## config.mk

```make
export PLATFORM = ihp-sg13g2
export DESIGN_NAME = mips_multicycle_ctrl
export DESIGN_NICKNAME = d
export VERILOG_FILES = /design/src/rtl/mips_ctrl_pkg.sv /design/src/rtl/mips_ctrl_outdec.sv /design/src/rtl/mips_multicycle_ctrl.sv
export SDC_FILE = /design/constraint.sdc
export NUM_CORES = 1
export LEC_CHECK = 0
export ABC_AREA = 1
export BUFFER_PORTS_ARGS = -buffer_cell sg13g2_buf_4
export CAP_MARGIN = 15
export CELL_PAD_IN_SITES_DETAIL_PLACEMENT = 0
export CELL_PAD_IN_SITES_GLOBAL_PLACEMENT = 1
export CORE_MARGIN = 24
export CORE_UTILIZATION = 34
export CTS_CLUSTER_SIZE = 6
export DETAILED_ROUTE_END_ITERATION = 10
export MAX_ROUTING_LAYER = Metal4
export PLACE_DENSITY_LB_ADDON = 0.1
export SLEW_MARGIN = 10
export SYNTH_ARGS = -nofsm -noshare
export SYNTH_HDL_FRONTEND = slang
export SYNTH_HIERARCHICAL = 1
export SYNTH_SLANG_ARGS = --single-unit
```

## constraint.sdc

```tcl
create_clock -name clk -period 1.1 [get_ports clk]
set_input_delay 0.22 -clock clk [delete_from_list [all_inputs] [get_ports clk]]
set_output_delay 0.22 -clock clk [all_outputs]
set_load 0.02 [all_outputs]
```

## src/rtl/mips_ctrl_pkg.sv

```systemverilog
// mips_ctrl_pkg: state, opcode and control-field encodings for the multicycle MIPS controller
package mips_ctrl_pkg;
  typedef enum logic [3:0] {
    S_FETCH, S_DECODE, S_MEMADR, S_MEMRD, S_MEMWB, S_MEMWR,
    S_EXECUTE, S_ALUWB, S_BRANCH, S_ADDIEX, S_ADDIWB, S_JUMP, S_BNE
  } state_t;
  localparam logic [5:0] OP_RTYPE = 6'b000000;
  localparam logic [5:0] OP_LW    = 6'b100011;
  localparam logic [5:0] OP_SW    = 6'b101011;
  localparam logic [5:0] OP_BEQ   = 6'b000100;
  localparam logic [5:0] OP_BNE   = 6'b000101;
  localparam logic [5:0] OP_ADDI  = 6'b001000;
  localparam logic [5:0] OP_J     = 6'b000010;
  localparam logic [1:0] ALU_ADD = 2'b00, ALU_SUB = 2'b01, ALU_FUNCT = 2'b10;
  localparam logic [1:0] SRCB_B = 2'b00, SRCB_4 = 2'b01, SRCB_IMM = 2'b10, SRCB_IMM_SH2 = 2'b11;
  localparam logic [1:0] PC_ALU = 2'b00, PC_ALUOUT = 2'b01, PC_JUMP = 2'b10;
  function automatic logic is_wait(state_t s);
    return s == S_FETCH || s == S_MEMRD || s == S_MEMWR;
  endfunction
endpackage

```

## src/rtl/mips_ctrl_outdec.sv

```systemverilog
// mips_ctrl_outdec: state to datapath control decode (BNE decode under MIPS_CTRL_BNE_EN)
module mips_ctrl_outdec import mips_ctrl_pkg::*; (
  input  state_t     st,
  input  logic       zero,
  input  logic       mem_ready,
  input  logic       rst,
  output logic       pc_en,
  output logic       iord,
  output logic       mem_read,
  output logic       mem_write,
  output logic       ir_write,
  output logic       reg_dst,
  output logic       mem_to_reg,
  output logic       reg_write,
  output logic       alu_src_a,
  output logic [1:0] alu_src_b,
  output logic [1:0] alu_op,
  output logic [1:0] pc_src
);
  logic pc_write, branch, take, irw, rw, mw;
  // per-state control decode; write strobes are masked while in reset
  always_comb begin
    iord = 1'b0;
    mem_read = 1'b0;
    mw = 1'b0;
    irw = 1'b0;
    reg_dst = 1'b0;
    mem_to_reg = 1'b0;
    rw = 1'b0;
    alu_src_a = 1'b0;
    alu_src_b = SRCB_B;
    alu_op = ALU_ADD;
    pc_src = PC_ALU;
    pc_write = 1'b0;
    branch = 1'b0;
    take = zero;
    case (st)
      S_FETCH: begin
        mem_read = 1'b1;
        alu_src_b = SRCB_4;
        irw = mem_ready;
        pc_write = mem_ready;
      end
      S_DECODE: alu_src_b = SRCB_IMM_SH2;
      S_MEMADR, S_ADDIEX: begin
        alu_src_a = 1'b1;
        alu_src_b = SRCB_IMM;
      end
      S_MEMRD: begin
        mem_read = 1'b1;
        iord = 1'b1;
      end
      S_MEMWB: begin
        rw = 1'b1;
        mem_to_reg = 1'b1;
      end
      S_MEMWR: begin
        mw = 1'b1;
        iord = 1'b1;
      end
      S_EXECUTE: begin
        alu_src_a = 1'b1;
        alu_op = ALU_FUNCT;
      end
      S_ALUWB: begin
        rw = 1'b1;
        reg_dst = 1'b1;
      end
      S_BRANCH: begin
        alu_src_a = 1'b1;
        alu_op = ALU_SUB;
        pc_src = PC_ALUOUT;
        branch = 1'b1;
      end
`ifdef MIPS_CTRL_BNE_EN
      S_BNE: begin
        alu_src_a = 1'b1;
        alu_op = ALU_SUB;
        pc_src = PC_ALUOUT;
        branch = 1'b1;
        take = ~zero;
      end
`endif
      S_ADDIWB: rw = 1'b1;
      S_JUMP: begin
        pc_src = PC_JUMP;
        pc_write = 1'b1;
      end
      default: ;
    endcase
  end
  assign pc_en = ~rst & (pc_write | (branch & take));
  assign ir_write = ~rst & irw;
  assign reg_write = ~rst & rw;
  assign mem_write = ~rst & mw;
endmodule

```

## src/rtl/mips_multicycle_ctrl.sv

```systemverilog
// mips_multicycle_ctrl: multicycle MIPS main control FSM with mem_ready timeout (bne via MIPS_CTRL_BNE_EN)
module mips_multicycle_ctrl import mips_ctrl_pkg::*; #(
  parameter int STATE_W = 4,
  parameter int FETCH_TIMEOUT = 15
) (
  input  logic               clk,
  input  logic               rst,
  input  logic [5:0]         opcode,
  input  logic               zero,
  input  logic               mem_ready,
  output logic               pc_en,
  output logic               iord,
  output logic               mem_read,
  output logic               mem_write,
  output logic               ir_write,
  output logic               reg_dst,
  output logic               mem_to_reg,
  output logic               reg_write,
  output logic               alu_src_a,
  output logic [1:0]         alu_src_b,
  output logic [1:0]         alu_op,
  output logic [1:0]         pc_src,
  output logic               illegal,
  output logic               err_timeout,
  output logic [STATE_W-1:0] state
);
  localparam int CW = $clog2(FETCH_TIMEOUT + 1);
  state_t st, nxt;
  logic [CW-1:0] cnt;
  logic tmo;
  // timeout fires on the last tolerated stalled cycle, so the abandoned access never completes
  assign tmo = is_wait(st) && !mem_ready && cnt == CW'(FETCH_TIMEOUT - 1);
  assign err_timeout = tmo;
  assign state = STATE_W'(st);
  // state register and stall counter; the counter only survives a stay in a wait state
  always_ff @(posedge clk) begin
    if (rst) begin
      st <= S_FETCH;
      cnt <= '0;
    end else begin
      st <= nxt;
      cnt <= (nxt == st && is_wait(st) && !tmo) ? cnt + 1'b1 : '0;
    end
  end
  // next-state selection; opcode stays valid in the IR for the whole instruction
  always_comb begin
    nxt = S_FETCH;
    illegal = 1'b0;
    case (st)
      S_FETCH: nxt = mem_ready ? S_DECODE : S_FETCH;
      S_DECODE:
        case (opcode)
          OP_LW, OP_SW: nxt = S_MEMADR;
          OP_RTYPE: nxt = S_EXECUTE;
          OP_BEQ: nxt = S_BRANCH;
          OP_ADDI: nxt = S_ADDIEX;
          OP_J: nxt = S_JUMP;
`ifdef MIPS_CTRL_BNE_EN
          OP_BNE: nxt = S_BNE;
`endif
          default: illegal = 1'b1;
        endcase
      S_MEMADR: nxt = opcode == OP_SW ? S_MEMWR : S_MEMRD;
      S_MEMRD: nxt = mem_ready ? S_MEMWB : S_MEMRD;
      S_MEMWR: nxt = mem_ready ? S_FETCH : S_MEMWR;
      S_EXECUTE: nxt = S_ALUWB;
      S_ADDIEX: nxt = S_ADDIWB;
      default: nxt = S_FETCH;
    endcase
    if (tmo) nxt = S_FETCH;
  end
  mips_ctrl_outdec u_dec (
    .st(st), .zero(zero), .mem_ready(mem_ready), .rst(rst),
    .pc_en(pc_en), .iord(iord), .mem_read(mem_read), .mem_write(mem_write),
    .ir_write(ir_write), .reg_dst(reg_dst), .mem_to_reg(mem_to_reg),
    .reg_write(reg_write), .alu_src_a(alu_src_a), .alu_src_b(alu_src_b),
    .alu_op(alu_op), .pc_src(pc_src)
  );
endmodule

```

# Word level (Yosys, flattened, before mapping)
# Cells that the tools add are included.
# W data, S select, Z words.
word_totals:
  reg_bits: 8
  latch_bits: 0
  ram_bits: 0
  rom_bits: 0
  out_inout_bits: 21
  wordCells: 69
  mem_count: 0
classes:
  addsub: 1
  multipliers: 0
  div_mod_pow: 0
  n_lt_le_gt_ge: 0
  eq_ne: 18
  n_shift: 0
  n_mux: 22
  bitwise_logic: 8
  reduce_logical: 18
op_table:
  columns: ["op", "count"]
  rows:
  - ["$pmux W4 S7", 1]
  - ["$eq A4 B4 Y1 const B", 5]
  - ["$pmux W4 S5", 1]
  - ["$eq A4 B3 Y1 const B", 4]
  - ["$eq A6 B6 Y1 const B", 2]
  - ["$mux W1", 12]
  - ["$reduce_or A2 Y1", 5]
  - ["$mux W3", 3]
  - ["$eq A4 B2 Y1 const B", 2]
  - ["$pmux W2 S2", 2]
  - ["$eq A6 B2 Y1 const B", 1]
  - ["$eq A6 B3 Y1 const B", 1]
  - ["$eq A6 B4 Y1 const B", 1]
  - ["$logic_not A6 Y1", 1]
  - ["$pmux W2 S3", 1]
  - ["$reduce_or A6 Y1", 1]
  - ["$and A1 B1 Y1", 5]
  - ["$add A4 B1 Y4 const B", 1]
  - ["$eq A4 B1 Y1 const B", 1]
  - ["$eq A4 B4 Y1", 1]
  - ["$logic_and A1 B1 Y1", 4]
  - ["$logic_not A4 Y1", 1]
  - ["$mux W4", 1]
  - ["$reduce_or A4 Y1", 1]
  - ["other kinds (6)", 9]

# Longest topological paths before layout
# Gate-level depths: netlist of the first run.
logic_depth:
  depth_word: 11
  depth_mapped: 10

# Hierarchy
# The synthesis of the first run kept the hierarchy.
modules_own_cells:
  columns: ["mod", "instances", "cells_each", "area_each_um2", "seq_area_each_um2"]
  rows:
  - ["mips_multicycle_ctrl", 1, 92, 1170.3, 391.9]
  - ["mips_ctrl_outdec", 1, 41, 335.6, 0.0]

# Least setup slack after synthesis of the first run
# Ideal clock, no wire load.
synth_timing:
  path_type: "reg-to-output"
  from: "register st[0], in the netlist state[0]"
  to: "output illegal"
  t_arrival_ns: 0.857
  t_required_ns: 0.880
  path_slack_ns: 0.023
  path_stages_with_launch: 7
  n_path_buf: 0
  path_cell_list: "dfrbpq_1 -> inv_4 -> nor2_2 -> nand2_2 -> inv_1 -> nand3_1 -> nor2_1"
synth_between:
  elab_chain_cells: 2
synth_rtl:
  columns: ["element", "line", "text"]
  rows:
  - ["from (decl)", "mips_multicycle_ctrl.sv:28", "state_t st, nxt;"]
  - ["from (signal assigned)", "mips_multicycle_ctrl.sv:41", "st <= nxt;"]
  - ["$eq A4 B1 Y1", "mips_multicycle_ctrl.sv:49", "case (st)"]
  - ["$mux W1", "mips_multicycle_ctrl.sv:49", null]
  - ["to (decl)", "mips_multicycle_ctrl.sv:23", "output logic illegal,"]
# No other way between the ends.

# Worst setup path in the final report of the first run
layout_timing:
  from: "register st[3], in the netlist state[3]"
  to: "output reg_write"
layout_between:
  elab_chain_cells: 4
  elab_cells_between_ends: 6
  cone_classes: "3 x eq/ne; 1 x mux; 1 x bitwise; 1 x reduce/logical"
layout_rtl:
  columns: ["element", "line", "text"]
  rows:
  - ["$eq A4 B3 Y1 or $eq A4 B4 Y1 (tied branches)", "mips_ctrl_outdec.sv:37", "case (st)"]
  - ["$reduce_or A3 Y1 (no source line) *", null, null]
  - ["$mux W1 *", "mips_ctrl_outdec.sv:37", null]
  - ["$and A1 B1 Y1 *", "mips_ctrl_outdec.sv:94", "assign reg_write = ~rst & rw;"]
  - ["to (decl)", "mips_multicycle_ctrl.sv:18", "output logic reg_write,"]
# Mark *: on every way between the ends. The rest lies on a longest branch, timed or not.

==> flow_metrics.env, run 1 <==
export IMPL_initial_core_util=0.3759
export IMPL_p_per_area_mw_per_mm2=284.4
export IMPL_insertedDiodeCount=0
export IMPL_grt_max_degree=7
export IMPL_pin_count=31
export IMPL_required_ns=0.88
export IMPL_crit_slowest_cell="dfrbpq_2"
export IMPL_synth_simple_area_share=0.5362
export IMPL_wl_metal2_mm=2.213
export IMPL_cts_hold_buf=0
export IMPL_ant_nets=0
export IMPL_finalSetupViolCount=13
export IMPL_drv_fanout=0
export IMPL_period_share=1.047
export IMPL_vias=1072
export IMPL_fin_ws_ns=-0.05199
export IMPL_synth_yosys_seq_area_share=0.2602
export IMPL_worstSetupEndpointType="primary output"
export IMPL_drive_gt1_frac=0.4752
export IMPL_htreeDepth=1
export IMPL_gp_congestion=0.5955
export IMPL_die_area_mm2=0.01312
export IMPL_drc_errors=0
export IMPL_tightest_slew_ns=0.1284
export IMPL_synth_common_cells="17 x nand2_1, 17 x nor2_1, 16 x inv_1, 15 x nand3_1"
export IMPL_crit_path_frequent_cell="buf_8"
export IMPL_root_buffer="buf_2"
export IMPL_drt_initial_drc_count=74
export IMPL_synth_compound_area_frac=0.06865
export IMPL_clk_latency_ns=0.15
export IMPL_viasPerCell=5.307
export IMPL_highest_layer="Metal4"
export IMPL_wl_per_cell_um=20.45
export IMPL_r2r_setup_slack_ns=-0.01
export IMPL_drv_cap=0
export IMPL_fp_dieW_um=114.6
export IMPL_grt_pass1_vias=1052
export IMPL_dp_hpwl_mm=3.004
export IMPL_synth_comb_area_leader="simple AND/OR/NAND/NOR gates"
export IMPL_wl_metal4_um=165
export IMPL_coreArea_mm2=0.004006
export IMPL_synth_area_leaders="dfrbpq_1 26%, nand3_1 9.0%, nand2_1 8.2%"
export IMPL_cp_top_family="buffers and inverters"
export IMPL_grt_usage=0.05973
export IMPL_wirelength_mm=4.130
export IMPL_cts_tree="built"
export IMPL_cts_sinks=8
export IMPL_path_cells="buf_8, inv_8, nor2_2, buf_1, nand2_2, a21oi_2, buf_8"
export IMPL_dieHeight_um=114.6
export IMPL_violations="negative setup slack"
export IMPL_cts_path_max_buffers=2
export IMPL_leakage_nw=115.5
export IMPL_overflow=0
export IMPL_drtPass1Iterations=4
export IMPL_start_kind="flop"
export IMPL_ys_flop_type="dfrbpq_1"
export IMPL_yosysUniqueCellTypes=24
export IMPL_port_buffers=30
export IMPL_path_class="reg -> out"
export IMPL_place_inst=174
export IMPL_cp_slowest_stage_delay_ns=0.22
export IMPL_synthCells=133
export IMPL_netlist_area_mm2=0.001506
export IMPL_synth_seq_cells=8
export IMPL_synth_top_cell_area_share=0.2602
export IMPL_clk_pin_slew_ns=0.05
export IMPL_path_buf_inv=4
export IMPL_antenna_found_initial=0
export IMPL_synthMuxAreaShare=0
export IMPL_grt_pass1_wl_mm=6.278
export IMPL_power_uw=701.2
export IMPL_worstHoldPathType="in -> reg"
export IMPL_peakVddDrop_v=0.006446
export IMPL_wl_metal3_mm=1.752
export IMPL_n_tap_cell=0
export IMPL_cts_made_buffers=3
export IMPL_clock_skew_ns=0.004038
export IMPL_synth_top_cell_by_area="dfrbpq_1"
export IMPL_critical_path_arrival_ns=0.93
export IMPL_critPathMaxFanout=4
export IMPL_layout_area_overhead_vs_synth_pct=63.73
export IMPL_hold_viol=0
export IMPL_synth_xor_area_frac=0.03856
export IMPL_fin_nets=214
export IMPL_period_needed_ns=1.152
export IMPL_max_slew_margin=0.9488
export IMPL_rsz0062_at_grt="yes"
export IMPL_stdcell_count=202
export IMPL_avgSynthCellArea_um2=11.32
export IMPL_status="complete, but fails checks"
export IMPL_yosys_warnings=4
export IMPL_num_rows=16
export IMPL_clock_fmax_mhz=868.1
export IMPL_maxSlewViolCount=0
export IMPL_n_fill_cell=233
## worst paths after layout
kind,startpoint,end,depth (start not counted)
max,state[3],reg_write,7
min,rst,state[3],2
min reg2reg,cnt[3],cnt[3],2
max reg2reg,state[2],cnt[0],10
## layout make-up
type	instances	area [um2]	area share
Clock buffer	3	27.22	0.01104
Inverter	20	152.4	0.06181
Multi-Input combinational cell	103	1043	0.4231
Sequential cell	8	399.2	0.1619
Tie cell	8	58.06	0.02355
Timing Repair Buffer	60	785.6	0.3186
## power breakdown
part	switching [mW]	total [mW]	internal [mW]
logic	0.0837	0.166	0.0819
registers	0.00899	0.414	0.405
clock network	0.0675	0.122	0.0541
## registers in the layout (all words and copies together), names as in the netlist
signal and count:
state 4, cnt 4
## layout by cell type (no fill, tap or decap), types with 4 or more instances in the layout
cell and instances:
buf_1 24, buf_2 5, buf_4 23, buf_8 11, dfrbpq_1 4, dfrbpq_2 4
inv_1 10, inv_2 5, inv_4 4, nand2_1 11, nand2_2 17, nand3_1 15
nor2_1 12, nor2_2 16, nor3_2 5, tiehi 8, xnor2_1 4
## kinds of logic (layout without fill, tap and decap cells)
| group | after synthesis | count (layout) |
|---|---|---|
| buffers and inverters | 21 | 83 |
| AO/OA/AOI/OAI | 10 | 10 |
| other | 1 | 8 |
| XOR/XNOR | 4 | 4 |
| AND/OR/NAND/NOR | 89 | 89 |
| flip-flops | 8 | 8 |
## layer usage
metal | vias to the layer above | global-route usage
Metal1 | 561 | -
Metal2 | 473 | 0.1097
Metal3 | 38 | 0.06721
Metal4 | 0 | 0
Metal5 | - | -
## through the flow
step	TNS (ns)	setup WS (ns)	cell area, um2	util	hold slack (ns)
final	-0.2621	-0.05199	2466	0.6155	0.2308
after floorplan	0	0.02324	1557	-	0.2722
after detailed placement	0	0.003743	2030	0.5068	0.3060
after global placement	0	0.02434	2030	0.5068	0.2972
after CTS	-0.2280	-0.03997	2373	0.5924	0.2251
after global routing	-1.673	-0.1205	2466	0.6155	0.2323
## timing repair
action / 4_1_cts / 5_1_grt
setup buffers: 24 / 4
gates resized for setup: 29 / 15
pin swaps: 14 / 10
endpoints found under the setup margin: 18 / 20
Power figures use the tool's default switching activity.
==> inputs of run 2 (changes only) <==
Settings changed: CORE_UTILIZATION 34 to 33, SYNTH_HIERARCHICAL 1 to default.
==> flow_metrics.env, run 2 <==
export IMPL_status="complete, but fails checks"
export IMPL_violations="negative setup slack"
export IMPL_initial_core_util=0.3509
export IMPL_cts_made_buffers=3
export IMPL_hold_viol=0
export IMPL_clk_pin_slew_ns=0.05
export IMPL_maxSlewViolCount=0
export IMPL_wl_per_cell_um=19.35
export IMPL_drive_gt1_frac=0.4826
export IMPL_fp_dieW_um=111.8
export IMPL_finalSetupViolCount=12
export IMPL_yosys_warnings=1
export IMPL_cts_tree="built"
export IMPL_insertedDiodeCount=0
export IMPL_yosysUniqueCellTypes=22
export IMPL_leakage_nw=106.9
export IMPL_grt_pass1_vias=1005
export IMPL_gp_congestion=0.6577
export IMPL_crit_slowest_cell="dfrbpq_2"
export IMPL_layout_area_overhead_vs_synth_pct=82.46
export IMPL_cts_hold_buf=0
export IMPL_synthCells=117
export IMPL_rsz0062_at_grt="yes"
export IMPL_dp_hpwl_mm=3.154
export IMPL_final_common_cell="buf_1"
export IMPL_p_per_area_mw_per_mm2=281.7
export IMPL_final_cell_mix="36 x buf_1, 20 x buf_4, 17 x nand2_2"
export IMPL_fin_ws_ns=-0.08471
export IMPL_n_tap_cell=0
export IMPL_drv_cap=0
export IMPL_avgSynthCellArea_um2=11.49
export IMPL_r2r_setup_slack_ns=-0.08
export IMPL_synth_seq_cells=8
export IMPL_drv_fanout=0
export IMPL_period_needed_ns=1.185
export IMPL_max_slew_margin=0.9357
export IMPL_ant_nets=0
export IMPL_coreArea_mm2=0.003832
export IMPL_required_ns=0.88
export IMPL_die_area_mm2=0.01251
export IMPL_dieHeight_um=111.8
export IMPL_synth_top_cell_area_share=0.2915
export IMPL_critPathMaxFanout=4
export IMPL_fin_nets=213
export IMPL_peakVddDrop_v=0.004947
export IMPL_dp_slack_ns=-0.06577
export IMPL_path_cells="buf_8, nor2_2, nand2_2, inv_2, a21oi_1, a21oi_2, buf_8"
export IMPL_grt_usage=0.06130
export IMPL_overflow=0
export IMPL_cp_slowest_stage_delay_ns=0.22
export IMPL_synth_area_leaders="dfrbpq_1 29%, nor2_1 9.2%, nand3_1 8.8%"
export IMPL_viasPerCell=4.891
export IMPL_worstSetupEndpointType="primary output"
export IMPL_port_buffers=30
export IMPL_clock_fmax_mhz=844.1
export IMPL_root_buffer="buf_2"
export IMPL_clk_latency_ns=0.15
export IMPL_crit_path_frequent_cell="buf_8"
export IMPL_vias=983
export IMPL_grt_max_degree=7
export IMPL_drt_initial_drc_count=70
export IMPL_clock_skew_ns=0.002505
export IMPL_drc_errors=0
export IMPL_synth_top_cell_by_area="dfrbpq_1"
export IMPL_cts_sinks=8
export IMPL_path_class="reg -> out"
export IMPL_netlist_area_mm2=0.001344
export IMPL_synth_yosys_seq_area_share=0.2915
export IMPL_final_area_mm2=0.002453
export IMPL_drtPass1Iterations=4
export IMPL_synth_common_cells="17 x nor2_1, 14 x nand2_1, 13 x nand3_1, 10 x inv_1, 9 x nand2_2"
export IMPL_tightest_slew_ns=0.1613
export IMPL_start_kind="flop"
export IMPL_antenna_found_initial=0
export IMPL_pin_count=31
export IMPL_critical_path_arrival_ns=0.96
export IMPL_num_rows=16
export IMPL_grt_pass1_wl_mm=6.199
export IMPL_htreeDepth=1
export IMPL_ys_flop_type="dfrbpq_1"
export IMPL_dpl_cell_area_mm2=0.001992
export IMPL_yosysMostFrequentCell="nor2_1"
export IMPL_wirelength_mm=3.890
export IMPL_cts_path_max_buffers=2
export IMPL_period_share=1.077
export IMPL_worstHoldPathType="in -> reg"
[run 2: changes by cell type after synthesis, sizes merged, moves of 2 or more]
cell	delta
nand2	-5
inv	-4
nor2	-4
a21oi	+2
nand2b	-2
nand3	-2
[run 2: layer usage]
| layer | wire (um) | track usage |
|---|---|---|
| Metal4 | 41 | 0 |
| Metal2 | 2324 | 0.1201 |
| Metal3 | 1524 | 0.06321 |
| Metal5 | 0 | - |
[run 2: cells by family (layout without fill, tap and decap cells)]
family	count (synthesis)	in the layout	share of synthesized area
AND/OR/NAND/NOR	76	76	0.5061
AO/OA/AOI/OAI	10	10	0.07018
other	1	8	0.005398
flip-flops	8	8	0.2915
buffers and inverters	18	95	0.08367
XOR/XNOR	4	4	0.04318
[run 2: report_power, final]
group | internal (mW) | switching [mW]
Combinational | 0.0824 | 0.0779
Sequential | 0.407 | 0.00786
Clock | 0.0539 | 0.0618
[run 2: layout make-up]
| type | count | area (um2) |
|---|---|---|
| fill | 214 | 1379 |
| sequential | 8 | 399.2 |
| clock buffer | 3 | 27.22 |
| tie | 8 | 58.06 |
| timing repair buffer | 76 | 921.7 |
| multi-input combinational | 90 | 938.0 |
| inverter | 16 | 108.9 |
[run 2: per-stage QoR]
step | TNS [ns] | total power, mW | utilization | hold slack (ns) | std cells
after CTS | -0.5001 | 0.6728 | 0.5748 | 0.2112 | 193
after global placement | -0.03127 | 0.5483 | 0.5199 | 0.2970 | 173
after floorplan | 0 | 0.4867 | - | 0.2724 | 124
final | -0.7742 | 0.6910 | 0.6402 | 0.2167 | 201
after detailed placement | -0.2135 | 0.5514 | 0.5199 | 0.3080 | 173
after global routing | -1.904 | 0.7217 | 0.6402 | 0.2134 | 201
[run 2: worst paths after layout]
path | from | endpoint | cells after the start
worst max-delay path | state[2] | pc_en | 7
worst min-delay path | rst | state[3] | 2
worst max register to register | state[2] | cnt[2] | 10
worst min register to register | cnt[0] | cnt[0] | 1
[run 2: repair_timing]
| action | CTS | global route |
|---|---|---|
| setup endpoints to repair | 14 | 21 |
| gates resized for setup | 14 | 34 |
| setup buffers | 17 | 10 |
| pin swaps | 10 | 17 |
[run 2: worst max-delay path: cells and delay by family, from the launching register on]
kind | cells | cell delay, ns
AO/OA/AOI/OAI | 2 | 0.18
flip-flops | 1 | 0.22
AND/OR/NAND/NOR | 2 | 0.18
buffers and inverters | 3 | 0.24
==> inputs of run 3 (changes only) <==
Settings changed: SETUP_SLACK_MARGIN from default to 0.1.
==> flow_metrics.env, run 3 (synthesis results as in run 2) <==
export IMPL_drt_initial_drc_count=47
export IMPL_hold_viol=0
export IMPL_drc_errors=0
export IMPL_cts_made_buffers=3
export IMPL_finalSetupViolCount=18
export IMPL_cts_tree="built"
export IMPL_clk_pin_slew_ns=0.05
export IMPL_coreArea_mm2=0.003832
export IMPL_crit_slowest_cell="dfrbpq_2"
export IMPL_p_clk_frac=0.162
export IMPL_num_rows=16
export IMPL_grt_pass1_vias=1067
export IMPL_htreeDepth=1
export IMPL_insertedDiodeCount=0
export IMPL_cts_path_max_buffers=2
export IMPL_worstHoldPathType="in -> reg"
export IMPL_ant_nets=0
export IMPL_grt_usage=0.06453
export IMPL_dp_slack_ns=-0.04732
export IMPL_overflow=0
export IMPL_viasPerCell=4.805
export IMPL_drtPass1Iterations=4
export IMPL_maxSlewViolCount=0
export IMPL_cts_sinks=8
export IMPL_peakVddDrop_v=0.008780
export IMPL_critical_path_arrival_ns=1.23
export IMPL_die_area_mm2=0.01251
export IMPL_hold_depth=2
export IMPL_path_class="reg -> reg"
export IMPL_layout_area_overhead_vs_synth_pct=91.63
export IMPL_fin_util=0.6723
export IMPL_max_slew_margin=0.9392
export IMPL_seq_power_share=0.602
export IMPL_gp_congestion=0.6491
export IMPL_grt_pass1_wl_mm=6.573
export IMPL_clock_skew_ns=0.002362
export IMPL_antenna_found_initial=0
export IMPL_swShare=0.2088
export IMPL_period_share=1.100
export IMPL_n_tap_cell=0
export IMPL_period_needed_ns=1.210
export IMPL_clock_fmax_mhz=826.1
export IMPL_dpl_cell_area_mm2=0.001936
export IMPL_reg2reg_depth=13
export IMPL_fin_nets=217
export IMPL_critPathMaxFanout=5
export IMPL_dieHeight_um=111.8
export IMPL_p_int_uw=546.4
export IMPL_dp_hpwl_mm=3.011
export IMPL_port_buffers=30
export IMPL_final_cell_mix="34 x buf_1, 17 x buf_4, 16 x buf_2, 15 x nand2_2"
export IMPL_comb_power_share=0.236
export IMPL_whs_ns=0.2148
export IMPL_rsz0062_at_grt="yes"
export IMPL_p_switching_uw=144.2
export IMPL_clk_latency_ns=0.15
export IMPL_tightest_slew_ns=0.1525
export IMPL_worstSetupEndpointType="flop"
export IMPL_initial_core_util=0.3509
export IMPL_cp_slowest_stage_delay_ns=0.21
export IMPL_status="complete, but fails checks"
export IMPL_wl_per_cell_um=19.33
export IMPL_final_area_mm2=0.002576
export IMPL_tns_ns=-1.012
export IMPL_drv_cap=0
export IMPL_wirelength_mm=3.963
export IMPL_path_cells="nor2_2, buf_2, inv_2, nor2_2, inv_2, buf_2, nand2_2, nor2b_2, nand3_1, nand2_2, nand2_2, nand2_2, nor3_2"
export IMPL_p_per_area_mw_per_mm2=268.1
export IMPL_fin_ws_ns=-0.1104
export IMPL_grt_max_degree=7
export IMPL_pin_count=31
export IMPL_required_ns=1.12
export IMPL_fp_dieW_um=111.8
export IMPL_crit_path_frequent_cell="nand2_2"
export IMPL_vias=985
export IMPL_violations="negative setup slack"
export IMPL_drv_fanout=0
export IMPL_leakage_nw=99.86
export IMPL_drive_gt1_frac=0.5122
export IMPL_start_kind="flop"
export IMPL_root_buffer="buf_2"
export IMPL_final_common_cell="buf_1"
## run 3: worst paths after layout
kind         startpoint  slack (ns)        to
min reg2reg      cnt[0]        0.32    cnt[0]
min                 rst        0.21  state[3]
max reg2reg    state[2]       -0.11    cnt[2]
max            state[2]       -0.11    cnt[2]
## run 3: power by group through the flow
stage                     Sequential (mW)  Clock, mW  Combinational (mW)
after detailed placement            0.421          0               0.127
after global placement              0.421          0               0.126
final                               0.416      0.112               0.163
after floorplan                     0.422          0              0.0671
after CTS                           0.416      0.117               0.157
after global routing                0.416      0.130               0.179
## run 3: repair_timing
item | 4_1_cts | 5_1_grt
gates cloned | 0 | 0
setup buffers | 28 | 10
pin swaps | 25 | 15
hold buffers | 0 | 0
setup endpoints to repair | 18 | 24
resized for setup | 47 | 10
## run 3: worst max-delay path: cells and delay by family (launching register included)
family | cells | cell delay (ns)
buffers and inverters | 4 | 0.28
flip-flops | 1 | 0.21
AND/OR/NAND/NOR | 9 | 0.60
## run 3: area by class of cell
class	instances	area, um2
multi-input combinational	90	952.6
fill	216	1256
sequential	8	399.2
tie	8	58.06
inverter	16	107.1
clock buffer	3	27.22
timing repair buffer	80	1032
## run 3: layer usage
| layer | share of wire | up-vias | track usage | wire length [um] |
|---|---|---|---|---|
| Metal2 | 0.56 | 427 | 0.1181 | 2201 |
| Metal3 | 0.43 | 10 | 0.07277 | 1708 |
| Metal1 | - | 548 | - | - |
| Metal4 | 0.013 | 0 | 0 | 52 |
| Metal5 | 0 | - | - | 0 |
## run 3: stage by stage
step                total power [mW]  std cells
floorplan                     0.4886        124
global placement              0.5469        164
detailed placement            0.5480        164
CTS                           0.6902        195
global route                  0.7255        205
finish                        0.6907        205
